## src/rtl/pool_sequencer_pkg.sv

```systemverilog
// Shared types and defaults for the max-pooling sequencer and the pooler top.
package pool_sequencer_pkg;

  typedef enum logic [1:0] {
    IDLE = 2'd0,
    RUN  = 2'd1,
    DONE = 2'd2
  } state_t;

  localparam logic [1:0] SEL_FLOOR  = 2'b00;
  localparam logic [1:0] SEL_RUNMAX = 2'b01;
  localparam logic [1:0] SEL_SHIFT  = 2'b10;

  localparam int DEF_M = 12;
  localparam int DEF_P = 3;

endpackage

```

## src/rtl/pool_sequencer_if.sv

```systemverilog
// Control bundle between the pooling sequencer (master) and the datapath/stimulus side (slave).
interface pool_sequencer_if;

  logic       ce;
  logic       start;
  logic [1:0] sel;
  logic       rst_m;
  logic       load_sr;
  logic       global_rst;
  logic       valid_op;
  logic       end_op;
  logic       busy;

  modport master (
    input  ce, start,
    output sel, rst_m, load_sr, global_rst, valid_op, end_op, busy
  );

  modport slave (
    output ce, start,
    input  sel, rst_m, load_sr, global_rst, valid_op, end_op, busy
  );

endinterface

```

## src/rtl/pool_win_counter.sv

```systemverilog
// Mod-P position counter, kept as a down-counter of pixels remaining in the window.
module pool_win_counter #(
  parameter int P = 3
) (
  input  logic clk,
  input  logic master_rst,
  input  logic clr,
  input  logic adv,
  output logic first,
  output logic last
);

  localparam int PW = (P > 1) ? $clog2(P) : 1;

  logic [PW-1:0] remain;

  // NOTE: sequential state uses non-blocking assignments so every register samples pre-edge values.
  always_ff @(posedge clk) begin
    if (master_rst || clr) begin
      remain <= PW'(P - 1);
    end else if (adv) begin
      remain <= (remain == '0) ? PW'(P - 1) : remain - PW'(1);
    end
  end

  assign first = (remain == PW'(P - 1));
  assign last  = (remain == '0);

endmodule

```

## src/rtl/pool_sequencer.sv

```systemverilog
// Raster-order pixel sequencer steering the streaming P x P max-pooling datapath.
module pool_sequencer
  import pool_sequencer_pkg::*;
#(
  parameter int M  = DEF_M,
  parameter int P  = DEF_P,
  parameter int CW = $clog2(M)
) (
  input  logic              clk,
  input  logic              master_rst,
  pool_sequencer_if.master  bus
);

  state_t        state;
  logic [CW-1:0] col;
  logic [CW-1:0] row;
  logic          accept;
  logic          col_last;
  logic          row_last;
  logic          frame_last;
  logic          win_last;
  logic          wc_first, wc_last;
  logic          wr_first, wr_last;

  assign accept     = bus.ce && (state == RUN);
  assign col_last   = (col == CW'(M - 1));
  assign row_last   = (row == CW'(M - 1));
  assign frame_last = accept && col_last && row_last;
  assign win_last   = accept && wc_last && wr_last;

  pool_win_counter #(.P(P)) u_wc (
    .clk        (clk),
    .master_rst (master_rst),
    .clr        (state != RUN),
    .adv        (accept),
    .first      (wc_first),
    .last       (wc_last)
  );

  pool_win_counter #(.P(P)) u_wr (
    .clk        (clk),
    .master_rst (master_rst),
    .clr        (state != RUN),
    .adv        (accept && col_last),
    .first      (wr_first),
    .last       (wr_last)
  );

  // Counters sit at the frame origin whenever the sequencer is not running.
  always_ff @(posedge clk) begin
    if (master_rst || (state != RUN)) begin
      col <= '0;
      row <= '0;
    end else if (accept) begin
      if (col_last) begin
        col <= '0;
        row <= row_last ? '0 : row + CW'(1);
      end else begin
        col <= col + CW'(1);
      end
    end
  end

  // Mux and shifter controls act in the same cycle as the pixel they steer.
  always_comb begin
    // NOTE: defaults first so every path assigns every output and no latch is inferred.
    bus.sel     = SEL_FLOOR;
    bus.load_sr = 1'b0;
    if (accept) begin
      if (wc_first) begin
        bus.sel = wr_first ? SEL_FLOOR : SEL_SHIFT;
      end else begin
        bus.sel = SEL_RUNMAX;
      end
      bus.load_sr = wc_last && !wr_last;
    end
  end

  always_ff @(posedge clk) begin
    if (master_rst) begin
      state          <= IDLE;
      bus.valid_op   <= 1'b0;
      bus.end_op     <= 1'b0;
      bus.busy       <= 1'b0;
      bus.rst_m      <= 1'b1;
      bus.global_rst <= 1'b1;
    end else begin
      bus.valid_op <= win_last;
      bus.end_op   <= 1'b0;
      unique case (state)
        IDLE: begin
          if (bus.start) begin
            state          <= RUN;
            bus.busy       <= 1'b1;
            bus.rst_m      <= 1'b0;
            bus.global_rst <= 1'b0;
          end
        end
        RUN: begin
          if (frame_last) begin
            state          <= DONE;
            bus.end_op     <= 1'b1;
            bus.busy       <= 1'b0;
            bus.rst_m      <= 1'b1;
            bus.global_rst <= 1'b1;
          end
        end
        DONE: begin
          if (bus.start) begin
            state          <= RUN;
            bus.busy       <= 1'b1;
            bus.rst_m      <= 1'b0;
            bus.global_rst <= 1'b0;
          end else begin
            state <= IDLE;
          end
        end
        default: begin
          state <= IDLE;
        end
      endcase
    end
  end

endmodule
```

## src/flat_wrapper.sv

```systemverilog
// flat-port wrapper written by rule: the top's interface ports become plain ports
module pool_sequencer_flat import pool_sequencer_pkg::*;
#(
  parameter int M  = DEF_M,
  parameter int P  = DEF_P,
  parameter int CW = $clog2(M)
)
  (clk, master_rst, bus_ce, bus_start, bus_sel, bus_rst_m, bus_load_sr, bus_global_rst, bus_valid_op, bus_end_op, bus_busy);
  pool_sequencer_if bus_i ();
  input  logic clk;
  input  logic master_rst;
  input wire logic [$bits(bus_i.ce)-1:0] bus_ce;
  input wire logic [$bits(bus_i.start)-1:0] bus_start;
  output wire logic [$bits(bus_i.sel)-1:0] bus_sel;
  output wire logic [$bits(bus_i.rst_m)-1:0] bus_rst_m;
  output wire logic [$bits(bus_i.load_sr)-1:0] bus_load_sr;
  output wire logic [$bits(bus_i.global_rst)-1:0] bus_global_rst;
  output wire logic [$bits(bus_i.valid_op)-1:0] bus_valid_op;
  output wire logic [$bits(bus_i.end_op)-1:0] bus_end_op;
  output wire logic [$bits(bus_i.busy)-1:0] bus_busy;
  assign bus_i.ce = bus_ce;
  assign bus_i.start = bus_start;
  assign bus_sel = bus_i.sel;
  assign bus_rst_m = bus_i.rst_m;
  assign bus_load_sr = bus_i.load_sr;
  assign bus_global_rst = bus_i.global_rst;
  assign bus_valid_op = bus_i.valid_op;
  assign bus_end_op = bus_i.end_op;
  assign bus_busy = bus_i.busy;
  pool_sequencer #(.M(M), .P(P), .CW(CW)) u_core (.clk(clk), .master_rst(master_rst), .bus(bus_i));
endmodule
```

## config.mk

```make
export PLATFORM = ihp-sg13g2
export DESIGN_NAME = pool_sequencer_flat
export DESIGN_NICKNAME = d
export VERILOG_FILES = /design/src/rtl/pool_sequencer_pkg.sv /design/src/rtl/pool_sequencer_if.sv /design/src/rtl/pool_win_counter.sv /design/src/rtl/pool_sequencer.sv /design/src/flat_wrapper.sv
export SDC_FILE = /design/constraint.sdc
export NUM_CORES = 1
export LEC_CHECK = 0
export BUFFER_PORTS_ARGS = -buffer_cell sg13g2_buf_2
export CAP_MARGIN = 10
export CORE_AREA = 18 18 81 84
export DETAILED_ROUTE_END_ITERATION = 12
export DIE_AREA = 0 0 99 102
export MAX_ROUTING_LAYER = Metal4
export PLACE_DENSITY = 0.59
export SLEW_MARGIN = 10
export SYNTH_ARGS = -nofsm -noshare
export SYNTH_HDL_FRONTEND = slang
export SYNTH_SLANG_ARGS = --single-unit
export TNS_END_PERCENT = 10
```

## constraint.sdc

```tcl
create_clock -name clk -period 1.32 [get_ports clk]
set_input_delay 0.132 -clock clk [delete_from_list [all_inputs] [get_ports clk]]
set_output_delay 0.132 -clock clk [all_outputs]
set_load 0.01 [all_outputs]
```

==> After elaboration in Yosys (flattened, before gate mapping) <==
Cells that the tools add are included.
{ "word_totals": {"in_bits": 4, "regBits": 18} }
{ "classes": {"n_bitwise": 1, "muxes": 19, "addsub": 4, "reduce_logical": 17, "eq_ne": 10} }
{ "ops": {"columns": ["operator", "count"], "rows": [
  ["two-way mux 2 bit", 7],
  ["adder 4 x 1 -> 4 bit (second input constant)", 2],
  ["== test 4 bit (second input constant)", 2],
  ["two-way mux 4 bit", 2],
  ["two-way mux 1 bit", 7],
  ["== test 2 bit (second input constant)", 3],
  ["logical AND 1 bit", 6],
  ["logical NOT 2 bit", 3],
  ["inequality test 2 x 1 -> 1 bit (second input constant)", 3],
  ["one-hot mux 2 bit (3 select lines)", 1],
  ["one-hot mux 1 bit (2 select lines)", 2],
  ["AND reduction 2 bit", 2],
  ["OR reduction 2 bit", 2],
  ["subtractor 2 x 1 -> 2 bit (second input constant)", 2],
  ["AND reduction 3 bit", 1],
  ["== test 2 x 1 -> 1 bit (second input constant)", 1],
  ["inequality test 2 bit (second input constant)", 1],
  ["nonzero test 2 bit", 1],
  ["logical NOT 1 bit", 1],
  ["logical OR 1 bit", 1],
  ["NOT 1 bit", 1]
]} }

==> Depth between registers and ports, before layout <==
Gate-level depths: netlist of the first run.
{ "depth": {"depth_word": 6, "ltp_mapped": 5} }

==> Cells and area by module <==
A second synthesis of the first run with hierarchy kept.
{ "unflattened": {"hier_cells": 93, "hier_area_um2": 1600.3} }
{ "by_module_without_submodules": {"columns": ["module", "cells_per_inst", "n_inst", "area_each_um2"], "rows": [
  ["pool_sequencer", 71, 1, 1222.9],
  ["pool_win_counter", 11, 2, 188.7]
]} }

==> Worst setup path after synthesis of the first run <==
OpenSTA, ideal clock, no wires.
{ "synth_path": {"kind": "reg-to-reg", "start": "register u_core.state[0]", "end": "register u_core.row[2]", "stages_incl_launch_ff": 6, "synth_period_minus_slack_ns": 0.972, "setup_time_ns": 0.122, "path_buffers": 1, "t_required_ns": 1.198, "setup_slack_ns": 0.348, "t_arrival_ns": 0.850, "path_cell_list": "dfrbpq_1 > nand3b_1 > buf_4 > nor4_2 > mux2_1 > nor2b_1"} }
{ "synth_via": {"elab_chain_len": 3, "elab_cells_between_ends": 5} }
{ "synth_lines": {"columns": ["item", "line_no", "rtl"], "rows": [
  ["start: declaration", "pool_sequencer.sv:14", "state_t state;"],
  ["start signal: assignment", "pool_sequencer.sv:81", "state <= IDLE;"],
  ["start signal: assignment", "pool_sequencer.sv:93", "state <= RUN;"],
  ["start signal: assignment", "pool_sequencer.sv:101", "state <= DONE;"],
  ["== test 2 x 1 -> 1 bit", "pool_sequencer.sv:25", "assign accept = bus.ce && (state == RUN);"],
  ["logical AND 1 bit", "pool_sequencer.sv:25", null],
  ["AND reduction 2 bit (no line)", null, null],
  ["end signal: assignment", "pool_sequencer.sv:57", "row <= row_last ? '0 : row + CW'(1);"],
  ["end: declaration", "pool_sequencer.sv:16", "logic [CW-1:0] row;"]
]} }
Parallel ways exist; a longest one is shown, timed or not.
A chain may end at the register's enable or synchronous reset.

==> Final worst setup path of the first run <==
Ends and elaborated chain as after synthesis.

==> reports/summary.txt, run 1 <==
status - finished, final reports clean
Final TNS setup - 0 ns
XOR/XNOR Fraction of Synth Area - 4.651%
Crit Path Max Fanout - 3
# port buffers - 11
Final Cell Area - 1840 sq um
clock power share - 19.8%
Syn Area/Cell - 17.73 sq um
initial antenna violation count - 0
delay-heaviest family, CP - simple AND/OR/NAND/NOR gates
Critical R2R Capture - u_core.row[2]$_SDFFE_PP0P_
delay of the slowest critical-path stage - 0.22 ns
final period utilization - 83.58%
area leader, netlist - dfrbpq_1
largest family of logic cells by synthesized area - simple AND/OR/NAND/NOR gates
GPL Wtd Cong - 0.5333
Layout Utilization - 45.88%
most frequent cells in the layout - 18 x dfrbpq_1, 18 x tiehi, 16 x buf_2
Least-Margin Pin Slew - 0.2306 ns
Fillers - 258
total of warnings raised by yosys - 1
placed inst area - 1769 sq um
slowest stage cell on the critical path - nor4_2
core area - 4010 sq um
Chip Height - 102 um
time the worst path needs with I/O delays and setup - 1.103 ns
clk_skew - 0.004718 ns
Post-DP HPWL - 1.714 mm
Sw Ratio - 15.56%
sequential power share - 75.2%
number of buffers and inverters on the critical path - 2
CTS tree - built
Worst Path Required - 1.40 ns
Clock Latency Late Sink - 0.19 ns
CP startpoint kind - flop
DRT iter0 DRCs - 28
Remaining Overflow, GRT - 0
share of post-route cells with drive strength above 1 - 16.13%
Static Leakage - 0.1375 uW
Vias - 617
Nets - 128
PostCTS Resize Cnt - 0
htree depth - 2
Mapped Area - 1560 sq um
Peak VDD IR - 2.651 mV
wirelength, routed - 2.199 mm
ys flop type - dfrbpq_1
top cells by area, synth - dfrbpq_1 57%, nor2_1 5.1%, xnor2_1 4.7%, a21oi_1 2.9%, nor2b_1 2.9%
maxcap violations - 0
total clock buffers created by CTS - 5
worst hold path stage count - 3
Worst Hold Launch - master_rst
sequential cell area - 881.8 sq um
Hold Path Class - in -> reg
DRT Pass-1 Iters - 2
DR DRC count - 0
I/O Pins - 12
Sw Pwr - 154.9 uW
sequential cell area fraction in the yosys report - 56.51%
Hold Fails Final Rpt - 0
reg2reg start - u_core.state[0]$_SDFFE_PP0P_
clk buf depth - 2
post-synthesis cell count - 88
Power Dens Cells - 541.1 nW/um^2
clock slew at reported path FFs - 0.06 ns
clock sink total - 18
drt via density - 4.976
Post-CTS Setup Inserts - 0
largest net degree at the start of global routing - 9
combinational share of power - 5.0%
fmax - 906.5 MHz
pins over their fanout limit - 0
Data arrival, critical path - 1.18 ns
DR WL/cell - 17.73 um
Internal - 840.4 uW
Hold Path End - u_core.bus.rst_m$_SDFFE_PP1P_
Area Growth Syn to Fin - 17.91%
most used cell, CP - buf_1
Antenna diodes - 0
r2r worst-path depth - 6
Setup crit end kind - flop
Hold-fix buffers, CTS - 0
root buf cell - buf_2
Initial Utilization - 38.91%
Routed Antenna Nets - 0
worst relative slew slack - 90.80%
area of the multi-input gates - 602.4 sq um
Setup Viol. Count Final - 0
Rows - 17
Synth cell types - 24
GR Util All Layers - 4.809%
global-route wire length before repair - 3.643 mm
top cell type's share of synthesized area - 56.51%
RSZ-0062 raised after global routing - no
compound-cell area share of the yosys netlist - 7.556%
register bit total from synthesis - 18
crit path kind - reg -> reg
simple logic cell fraction of the synthesized area - 25.23%
worst path cell trace - nand3b_1, buf_1, buf_1, nor4_2, mux2_1, nor2b_1
R2R Setup Slk - 0.22 ns
Die Wd - 99 um
tap cell count - 0
max-slew violation count - 0
multiplexer area fraction after synthesis - 1.163%
die area - 10100 sq um
number of global-route vias before repair - 628
registers in the layout, indices dropped and copies added (netlist names):
signal               flops
u_core.col               4
u_core.row               4
u_core.u_wc.remain       2
u_core.bus.valid_op      1
u_core.bus.rst_m         1
u_core.bus.busy          1
u_core.bus.end_op        1
u_core.u_wr.remain       2
u_core.state             2
routing by layer:
layer | wire length, um | track usage, % | share of wire [%] | up-vias
Metal5 | 0 | - | 0 | -
Metal4 | 11 | 0 | 0.50 | 0
Metal3 | 891 | 4.905 | 41 | 2
Metal2 | 1296 | 9.497 | 59 | 258
Metal1 | - | - | - | 357
cell usage after synthesis, drive strengths merged (2+ instances only):
library cell	n
a21o	2
a21oi	5
buf	4
dfrbpq	18
inv	6
nand2	7
nand2b	5
nand3b	3
nor2	11
nor2b	5
nor3	3
nor4	5
o21ai	4
xnor2	5
worst register-to-register path, stage delays in order (launching register included):
cell	delay, ns
dfrbpq_1	0.21
nand3b_1	0.10
buf_1	0.10
buf_1	0.09
nor4_2	0.22
mux2_1	0.21
nor2b_1	0.07
per-stage QoR:
step           setup slack, ns  total power (uW)  cells  hold WS [ns]
3_3_place_gp            0.2835             807.8    115        0.2844
5_1_grt                 0.1018              1034    124        0.1228
6_report                0.2168             995.5    124        0.1426
4_1_cts                 0.1027              1003    122        0.1327
2_1_floorplan           0.3475             791.7    105        0.2428
3_5_place_dp            0.2282             808.4    115        0.2853
power by group through the flow:
| stage | clock network, uW | logic (uW) | registers, uW |
|---|---|---|---|
| 5_1_grt | 228 | 57.0 | 749 |
| 4_1_cts | 206 | 48.5 | 748 |
| 2_1_floorplan | 0 | 32.0 | 760 |
| 3_5_place_dp | 0 | 48.2 | 760 |
| 6_report | 197 | 49.5 | 749 |
| 3_3_place_gp | 0 | 47.9 | 760 |
how the worst max path moves through the flow:
stage                                       startpoint                            end  depth (start not counted)  slack, ns
after floorplan           u_core.state[0]$_SDFFE_PP0P_     u_core.row[2]$_SDFFE_PP0P_                          5       0.35
after global placement    u_core.state[0]$_SDFFE_PP0P_  u_core.bus.rst_m$_SDFFE_PP1P_                          4       0.28
after detailed placement                        bus_ce  u_core.bus.rst_m$_SDFFE_PP1P_                          5       0.23
after CTS                 u_core.state[0]$_SDFFE_PP0P_                     bus_sel[1]                          4       0.10
after global routing      u_core.state[0]$_SDFFE_PP0P_  u_core.bus.rst_m$_SDFFE_PP1P_                          5       0.10
final                     u_core.state[0]$_SDFFE_PP0P_     u_core.row[2]$_SDFFE_PP0P_                          6       0.22
logic make-up (layout without fill, tap and decap cells):
family          after synthesis  in the layout
flops                        18             18
simple gates                 41             41
xor+xnor                      5              5
mux                           1              1
other cells                   1             18
buf+inv                      10             29
compound gates               12             12
final cells by class:
| cell class | count | share of cell area, % |
|---|---|---|
| flip-flops and latches | 18 | 47.93 |
| repair buffers | 16 | 7.396 |
| clock buffers | 5 | 2.465 |
| tie cells | 18 | 7.101 |
| clock inverters | 2 | 0.5917 |
| multi-input cells | 59 | 32.74 |
| inverters | 6 | 1.775 |
Note: power is estimated with default switching activity, not from simulation.
==> inputs of run 2 (changes only) <==
--- a/config.mk
+++ b/config.mk
@@ -5,6 +5,7 @@
 export SDC_FILE = /design/constraint.sdc
 export NUM_CORES = 1
 export LEC_CHECK = 0
+export ABC_AREA = 1
 export BUFFER_PORTS_ARGS = -buffer_cell sg13g2_buf_2
 export CAP_MARGIN = 10
 export CORE_AREA = 18 18 81 84
==> constraint.sdc (replaced) <==
create_clock -name clk -period 1.1 [get_ports clk]
set_input_delay 0.11 -clock clk [delete_from_list [all_inputs] [get_ports clk]]
set_output_delay 0.11 -clock clk [all_outputs]
set_load 0.01 [all_outputs]
==> reports/summary.txt, run 2 <==
worst hold slack - 0.08100 ns (-0.06157 ns)
Vias - 676 (+9.6%)
global-route wire length before repair - 3.823 mm (+4.9%)
count leader, synth - dfrbpq_1
wirelength, routed - 2.307 mm (+4.9%)
total clock buffers created by CTS - 5 (unchanged)
Hold Path Class - in -> reg
CTS tree - built
htree depth - 2 (unchanged)
Least-Margin Pin Slew - 0.1635 ns (-0.06709 ns)
clock sink total - 18 (unchanged)
clk buf depth - 2 (unchanged)
Synth top cells by count - 18 x dfrbpq_1, 17 x nor2_1, 11 x nand2_1, 10 x inv_1
sequential cell area fraction in the yosys report - 55.99% (-0.52 points)
Syn Area/Cell - 15.91 sq um (-10%)
most frequent cells in the layout - 18 x tiehi, 17 x nor2_1, 17 x buf_2, 17 x dfrbpq_1, 12 x inv_1
drt via density - 4.971 (-0.10%)
post-synthesis cell count - 99 (+13%)
I/O Pins - 12 (unchanged)
area leader, netlist - dfrbpq_1
Crit Path Max Fanout - 7 (+4)
top cells by area, synth - dfrbpq_1 56%, nor2_1 7.8%, nand2_1 5.1%, a21oi_1 4.6%, o21ai_1 4.6%
Data arrival, critical path - 1.06 ns (-0.12 ns)
Post-DP HPWL - 1.794 mm (+4.7%)
Routed Antenna Nets - 0 (unchanged)
DR DRC count - 0 (unchanged)
tap cell count - 0 (unchanged)
root buf cell - buf_2
largest net degree at the start of global routing - 8 (-1)
Rows - 17 (unchanged)
register bit total from synthesis - 18 (unchanged)
Hold Fails Final Rpt - 0 (unchanged)
ys flop type - dfrbpq_1
placed cell count - 127 (+10%)
Initial Utilization - 39.28% (+0.36 points)
GPL Wtd Cong - 0.5333 (unchanged)
DRT Pass-1 Iters - 2 (unchanged)
Chip Height - 102 um (unchanged)
Static Leakage - 0.1373 uW (-0.11%)
pins over their fanout limit - 0 (unchanged)
clk_skew - 0.009212 ns (+0.004494 ns)
die area - 10100 sq um (unchanged)
worst relative slew slack - 93.48% (+2.7 points)
CP startpoint kind - flop
Fillers - 249 (-3.5%)
Setup Viol. Count Final - 0 (unchanged)
Post-Layout Cell Count - 136 (+9.7%)
status - finished, final reports clean
# port buffers - 11 (unchanged)
Synth cell types - 19 (-21%)
crit path kind - reg -> reg
max-slew violation count - 0 (unchanged)
Peak VDD IR - 4.316 mV (+63%)
Remaining Overflow, GRT - 0 (unchanged)
maxcap violations - 0 (unchanged)
Die Wd - 99 um (unchanged)
commonest non-fill, non-tap cell in the layout - tiehi
Nets - 140 (+9.4%)
share of post-route cells with drive strength above 1 - 24.26% (+8.1 points)
Area Growth Syn to Fin - 19.24%
Setup crit end kind - flop
DRT iter0 DRCs - 37 (+32%)
GR Util All Layers - 5.054% (+0.24 points)
total of warnings raised by yosys - 1 (unchanged)
time the worst path needs with I/O delays and setup - 0.9859 ns (-0.1173 ns)
Worst Path Required - 1.18 ns (-0.22 ns)
Mapped Area - 1575 sq um (+0.93%)
registers with the most flip-flops - u_core.col (4), u_core.row (4)
core area - 4010 sq um (unchanged)
fmax - 1014 MHz (+12%)
Power Dens Cells - 632.8 nW/um^2 (+17%)
initial antenna violation count - 0 (unchanged)
number of global-route vias before repair - 667 (+6.2%)
Layout Utilization - 46.83% (+0.95 points)
Clock Latency Late Sink - 0.19 ns (about the same)
clock slew at reported path FFs - 0.06 ns (about the same)
Antenna diodes - 0 (unchanged)
top cell type's share of synthesized area - 55.99% (-0.52 points)
DR WL/cell - 16.96 um (-4.3%)
final period utilization - 89.63% (+6.1 points)
-- run 2: cell types whose count changed after synthesis, sizes merged, moves of 3 or more --
cell,before,now
buf,4,1
nand2b,5,1
nor2,11,22
nor4,5,1
nand3,0,3
nand2,7,14
xnor2,5,0
inv,6,11
a21oi,5,8
nor3,3,6
o21ai,4,8
-- run 2: area by class of cell --
cell class | count | area [sq um] | area share, %
clock buffers | 5 | 45.36 | 2.415
clock inverters | 2 | 10.89 | 0.5797
inverters | 11 | 65.32 | 3.478
multi-input cells | 68 | 618.7 | 32.95
flip-flops and latches | 18 | 883.6 | 47.05
tie cells | 18 | 130.6 | 6.957
repair buffers | 14 | 123.4 | 6.570
-- run 2: report_power, final --
group	switching, uW	total [uW]	internal, uW
registers	6.15	889	883
logic	33.8	54.3	20.5
clock network	149	245	95.8
total	189	1190	999
-- run 2: timing repair --
item	in CTS	in global routing
setup endpoints to repair	1	4
hold endpoints to repair	0	0
resized for setup	0	2
hold buffers	0	0
pin swaps	1	1
setup buffers	1	1
gates cloned	0	0
-- run 2: routing by layer --
| layer | vias to the layer above | part of all wire [%] | global-route usage (%) | routed length (um) |
|---|---|---|---|---|
| Metal2 | 282 | 57 | 9.168 | 1306 |
| Metal4 | 0 | 0.65 | 0 | 15 |
| Metal1 | 388 | - | - | - |
| Metal5 | - | 0 | - | 0 |
| Metal3 | 6 | 43 | 5.797 | 985 |
-- run 2: cell families after synthesis --
kind of cell    share of synthesized area (%)
flops                                   55.99
other cells                            0.4608
compound gates                          9.217
buf+inv                                 4.608
simple gates                            29.72
-- run 2: worst max-delay path, cell delays in order, from the launching register on --
cell and delay (ns):
dfrbpq_1 0.20, inv_4 0.03, nand2_2 0.08, nor2b_2 0.08, buf_2 0.11, nand2_2 0.13
nor3_2 0.13, nor2_1 0.07, nor2_2 0.05
-- run 2: final timing paths --
path	slack, ns	endpoint	cells after the start	from
max reg2reg	0.11	u_core.row[3]$_SDFFE_PP0P_	8	u_core.state[1]$_SDFFE_PP0P_
min reg2reg	0.30	u_core.col[1]$_SDFFE_PP0P_	2	u_core.col[1]$_SDFFE_PP0P_
min	0.08	u_core.state[0]$_SDFFE_PP0P_	2	master_rst
max	0.11	u_core.row[3]$_SDFFE_PP0P_	8	u_core.state[1]$_SDFFE_PP0P_
-- run 2: stage by stage --
step                area (sq um)  setup WS [ns]    TNS, ns  total power [uW]
finish                      1878         0.1141          0              1188
global route                1878      -0.004280  -0.004280              1238
CTS                         1862        0.01963          0              1195
detailed placement          1798         0.1299          0             955.7
global placement            1798         0.1340          0             955.5
floorplan                   1698         0.2843          0             935.3
==> inputs of run 3 (changes only) <==
--- a/config.mk
+++ b/config.mk
@@ -8,11 +8,10 @@
 export ABC_AREA = 1
 export BUFFER_PORTS_ARGS = -buffer_cell sg13g2_buf_2
 export CAP_MARGIN = 10
-export CORE_AREA = 18 18 81 84
+export CORE_UTILIZATION = 30
 export DETAILED_ROUTE_END_ITERATION = 12
-export DIE_AREA = 0 0 99 102
 export MAX_ROUTING_LAYER = Metal4
-export PLACE_DENSITY = 0.59
+export PLACE_DENSITY = 0.46
 export SLEW_MARGIN = 10
 export SYNTH_ARGS = -nofsm -noshare
 export SYNTH_HDL_FRONTEND = slang
==> reports/summary.txt, run 3 (same netlist as run 2, synthesis figures left out) <==
most frequent cells in the layout - 18 x tiehi, 17 x nor2_1, 17 x dfrbpq_1
Antenna diodes - 0 (unchanged)
time the worst path needs with I/O delays and setup - 1.005 ns (+0.01908 ns)
Nets - 141 (+0.71%)
Crit Path Max Fanout - 5 (-2)
clock slew at reported path FFs - 0.04 ns (-0.02 ns)
worst relative slew slack - 93.74% (+0.26 points)
tap cell count - 0 (unchanged)
DRT Pass-1 Iters - 3 (+1)
number of global-route vias before repair - 696 (+4.3%)
htree depth - 2 (unchanged)
registers with the most flip-flops - u_core.col (4), u_core.row (4)
GPL Wtd Cong - 0.5333 (unchanged)
Worst Path Required - 0.99 ns (-0.19 ns)
final period utilization - 91.37% (+1.7 points)
Static Leakage - 0.1914 uW (+39%)
Rows - 18 (+1)
global-route wire length before repair - 3.924 mm (+2.6%)
R2R Setup Slk - 0.16 ns (+0.05 ns)
total clock buffers created by CTS - 5 (unchanged)
core area - 4899 sq um (+22%)
DR WL/cell - 17.33 um (+2.2%)
fmax - 995.0 MHz (-1.9%)
Setup crit end kind - output pin
Peak VDD IR - 5.646 mV (+31%)
Chip Height - 107.5 um (+5.3%)
I/O Pins - 12 (unchanged)
initial antenna violation count - 0 (unchanged)
Remaining Overflow, GRT - 0 (unchanged)
delay of the slowest critical-path stage - 0.19 ns (about the same)
Routed Antenna Nets - 0 (unchanged)
placed inst area - 1798 sq um (unchanged)
Vias - 686 (+1.5%)
CP startpoint kind - flop
DRT iter0 DRCs - 30 (-19%)
Die Wd - 107.5 um (+8.5%)
Power Dens Cells - 671.6 nW/um^2 (+6.1%)
root buf cell - buf_4
slowest stage cell on the critical path - dfrbpq_1
largest net degree at the start of global routing - 8 (unchanged)
DR DRC count - 0 (unchanged)
Initial Utilization - 32.15% (-7.1 points)
crit path kind - reg -> out
clk_skew - 0.004611 ns (-0.004601 ns)
Fillers - 324 (+30%)
status - finished, final reports clean
wirelength, routed - 2.374 mm (+2.9%)
commonest non-fill, non-tap cell in the layout - tiehi
drt via density - 5.007 (+0.74%)
Post-DP HPWL - 1.810 mm (+0.85%)
Area Growth Syn to Fin - 20.97%
Data arrival, critical path - 0.90 ns (-0.16 ns)
die area - 11550 sq um (+14%)
Setup Viol. Count Final - 0 (unchanged)
clk buf depth - 2 (unchanged)
clock sink total - 18 (unchanged)
# port buffers - 11 (unchanged)
GR Util All Layers - 4.577% (-0.48 points)
Hold Fails Final Rpt - 0 (unchanged)
Hold Path Class - in -> reg
Final Cell Area - 1905 sq um (+1.4%)
Clock Latency Late Sink - 0.19 ns (about the same)
CTS tree - built
max-slew violation count - 0 (unchanged)
worst path cell trace - inv_4, nand2_2, nor2b_2, nand3b_1, nor2_1, buf_2
pins over their fanout limit - 0 (unchanged)
maxcap violations - 0 (unchanged)
Final TNS setup - 0 ns (unchanged)
share of post-route cells with drive strength above 1 - 22.63% (-1.6 points)
Least-Margin Pin Slew - 0.1569 ns (-0.006588 ns)
-- run 3: worst paths after layout --
| kind | start | end | cells after the start |
|---|---|---|---|
| max | u_core.state[1]$_SDFFE_PP0P_ | bus_load_sr | 6 |
| min | master_rst | u_core.state[0]$_SDFFE_PP0P_ | 2 |
| max reg2reg | u_core.col[0]$_SDFFE_PP0P_ | u_core.row[3]$_SDFFE_PP0P_ | 6 |
| min reg2reg | u_core.col[1]$_SDFFE_PP0P_ | u_core.col[1]$_SDFFE_PP0P_ | 2 |
-- run 3: repair_timing --
action / 4_1_cts / 5_1_grt
pin swaps: 1 / 2
resized for setup: 0 / 1
gates cloned: 0 / 0
endpoints found under the setup margin: 1 / 3
setup buffers: 1 / 2
hold buffers: 0 / 0
-- run 3: cell type report --
cell class	instances	area [sq um]	share of cell area, %
Clock buffer	5	72.58	3.810
Clock inverter	2	10.89	0.5714
Inverter	11	65.32	3.429
Multi-Input combinational cell	68	613.3	32.19
Sequential cell	18	883.6	46.38
Tie cell	18	130.6	6.857
Timing Repair Buffer	15	128.8	6.762
-- run 3: critical path, delay by kind of cell, from the launching register on --
kind | cells | cell delay, ns
and+or+nand+nor | 4 | 0.39
buffers and inverters | 2 | 0.13
DFF | 1 | 0.19
-- run 3: per-stage QoR --
stage	total power [uW]	hold slack [ns]	utilization, %	instances	setup WS, ns
after floorplan	935.3	0.1627	-	116	0.2843
after global placement	956.7	0.2794	36.70	127	0.1240
after CTS	1289	0.08896	38.56	135	0.03269
after detailed placement	956.1	0.2875	36.70	127	0.1154
final	1280	0.09436	38.89	137	0.09498
after global routing	1331	0.09921	38.89	137	-0.003485
-- run 3: report_power, final --
part | switching (uW) | internal (uW)
combinational | 34.6 | 21.3
clock | 158 | 172
sequential | 6.16 | 887
total | 199 | 1080
-- run 3: metal layers --
layer	routed length (um)	vias to the layer above	global-route usage, %
Metal5	0	-	-
Metal4	38	0	0
Metal3	1142	7	5.451
Metal2	1192	288	8.007
Metal1	-	391	-
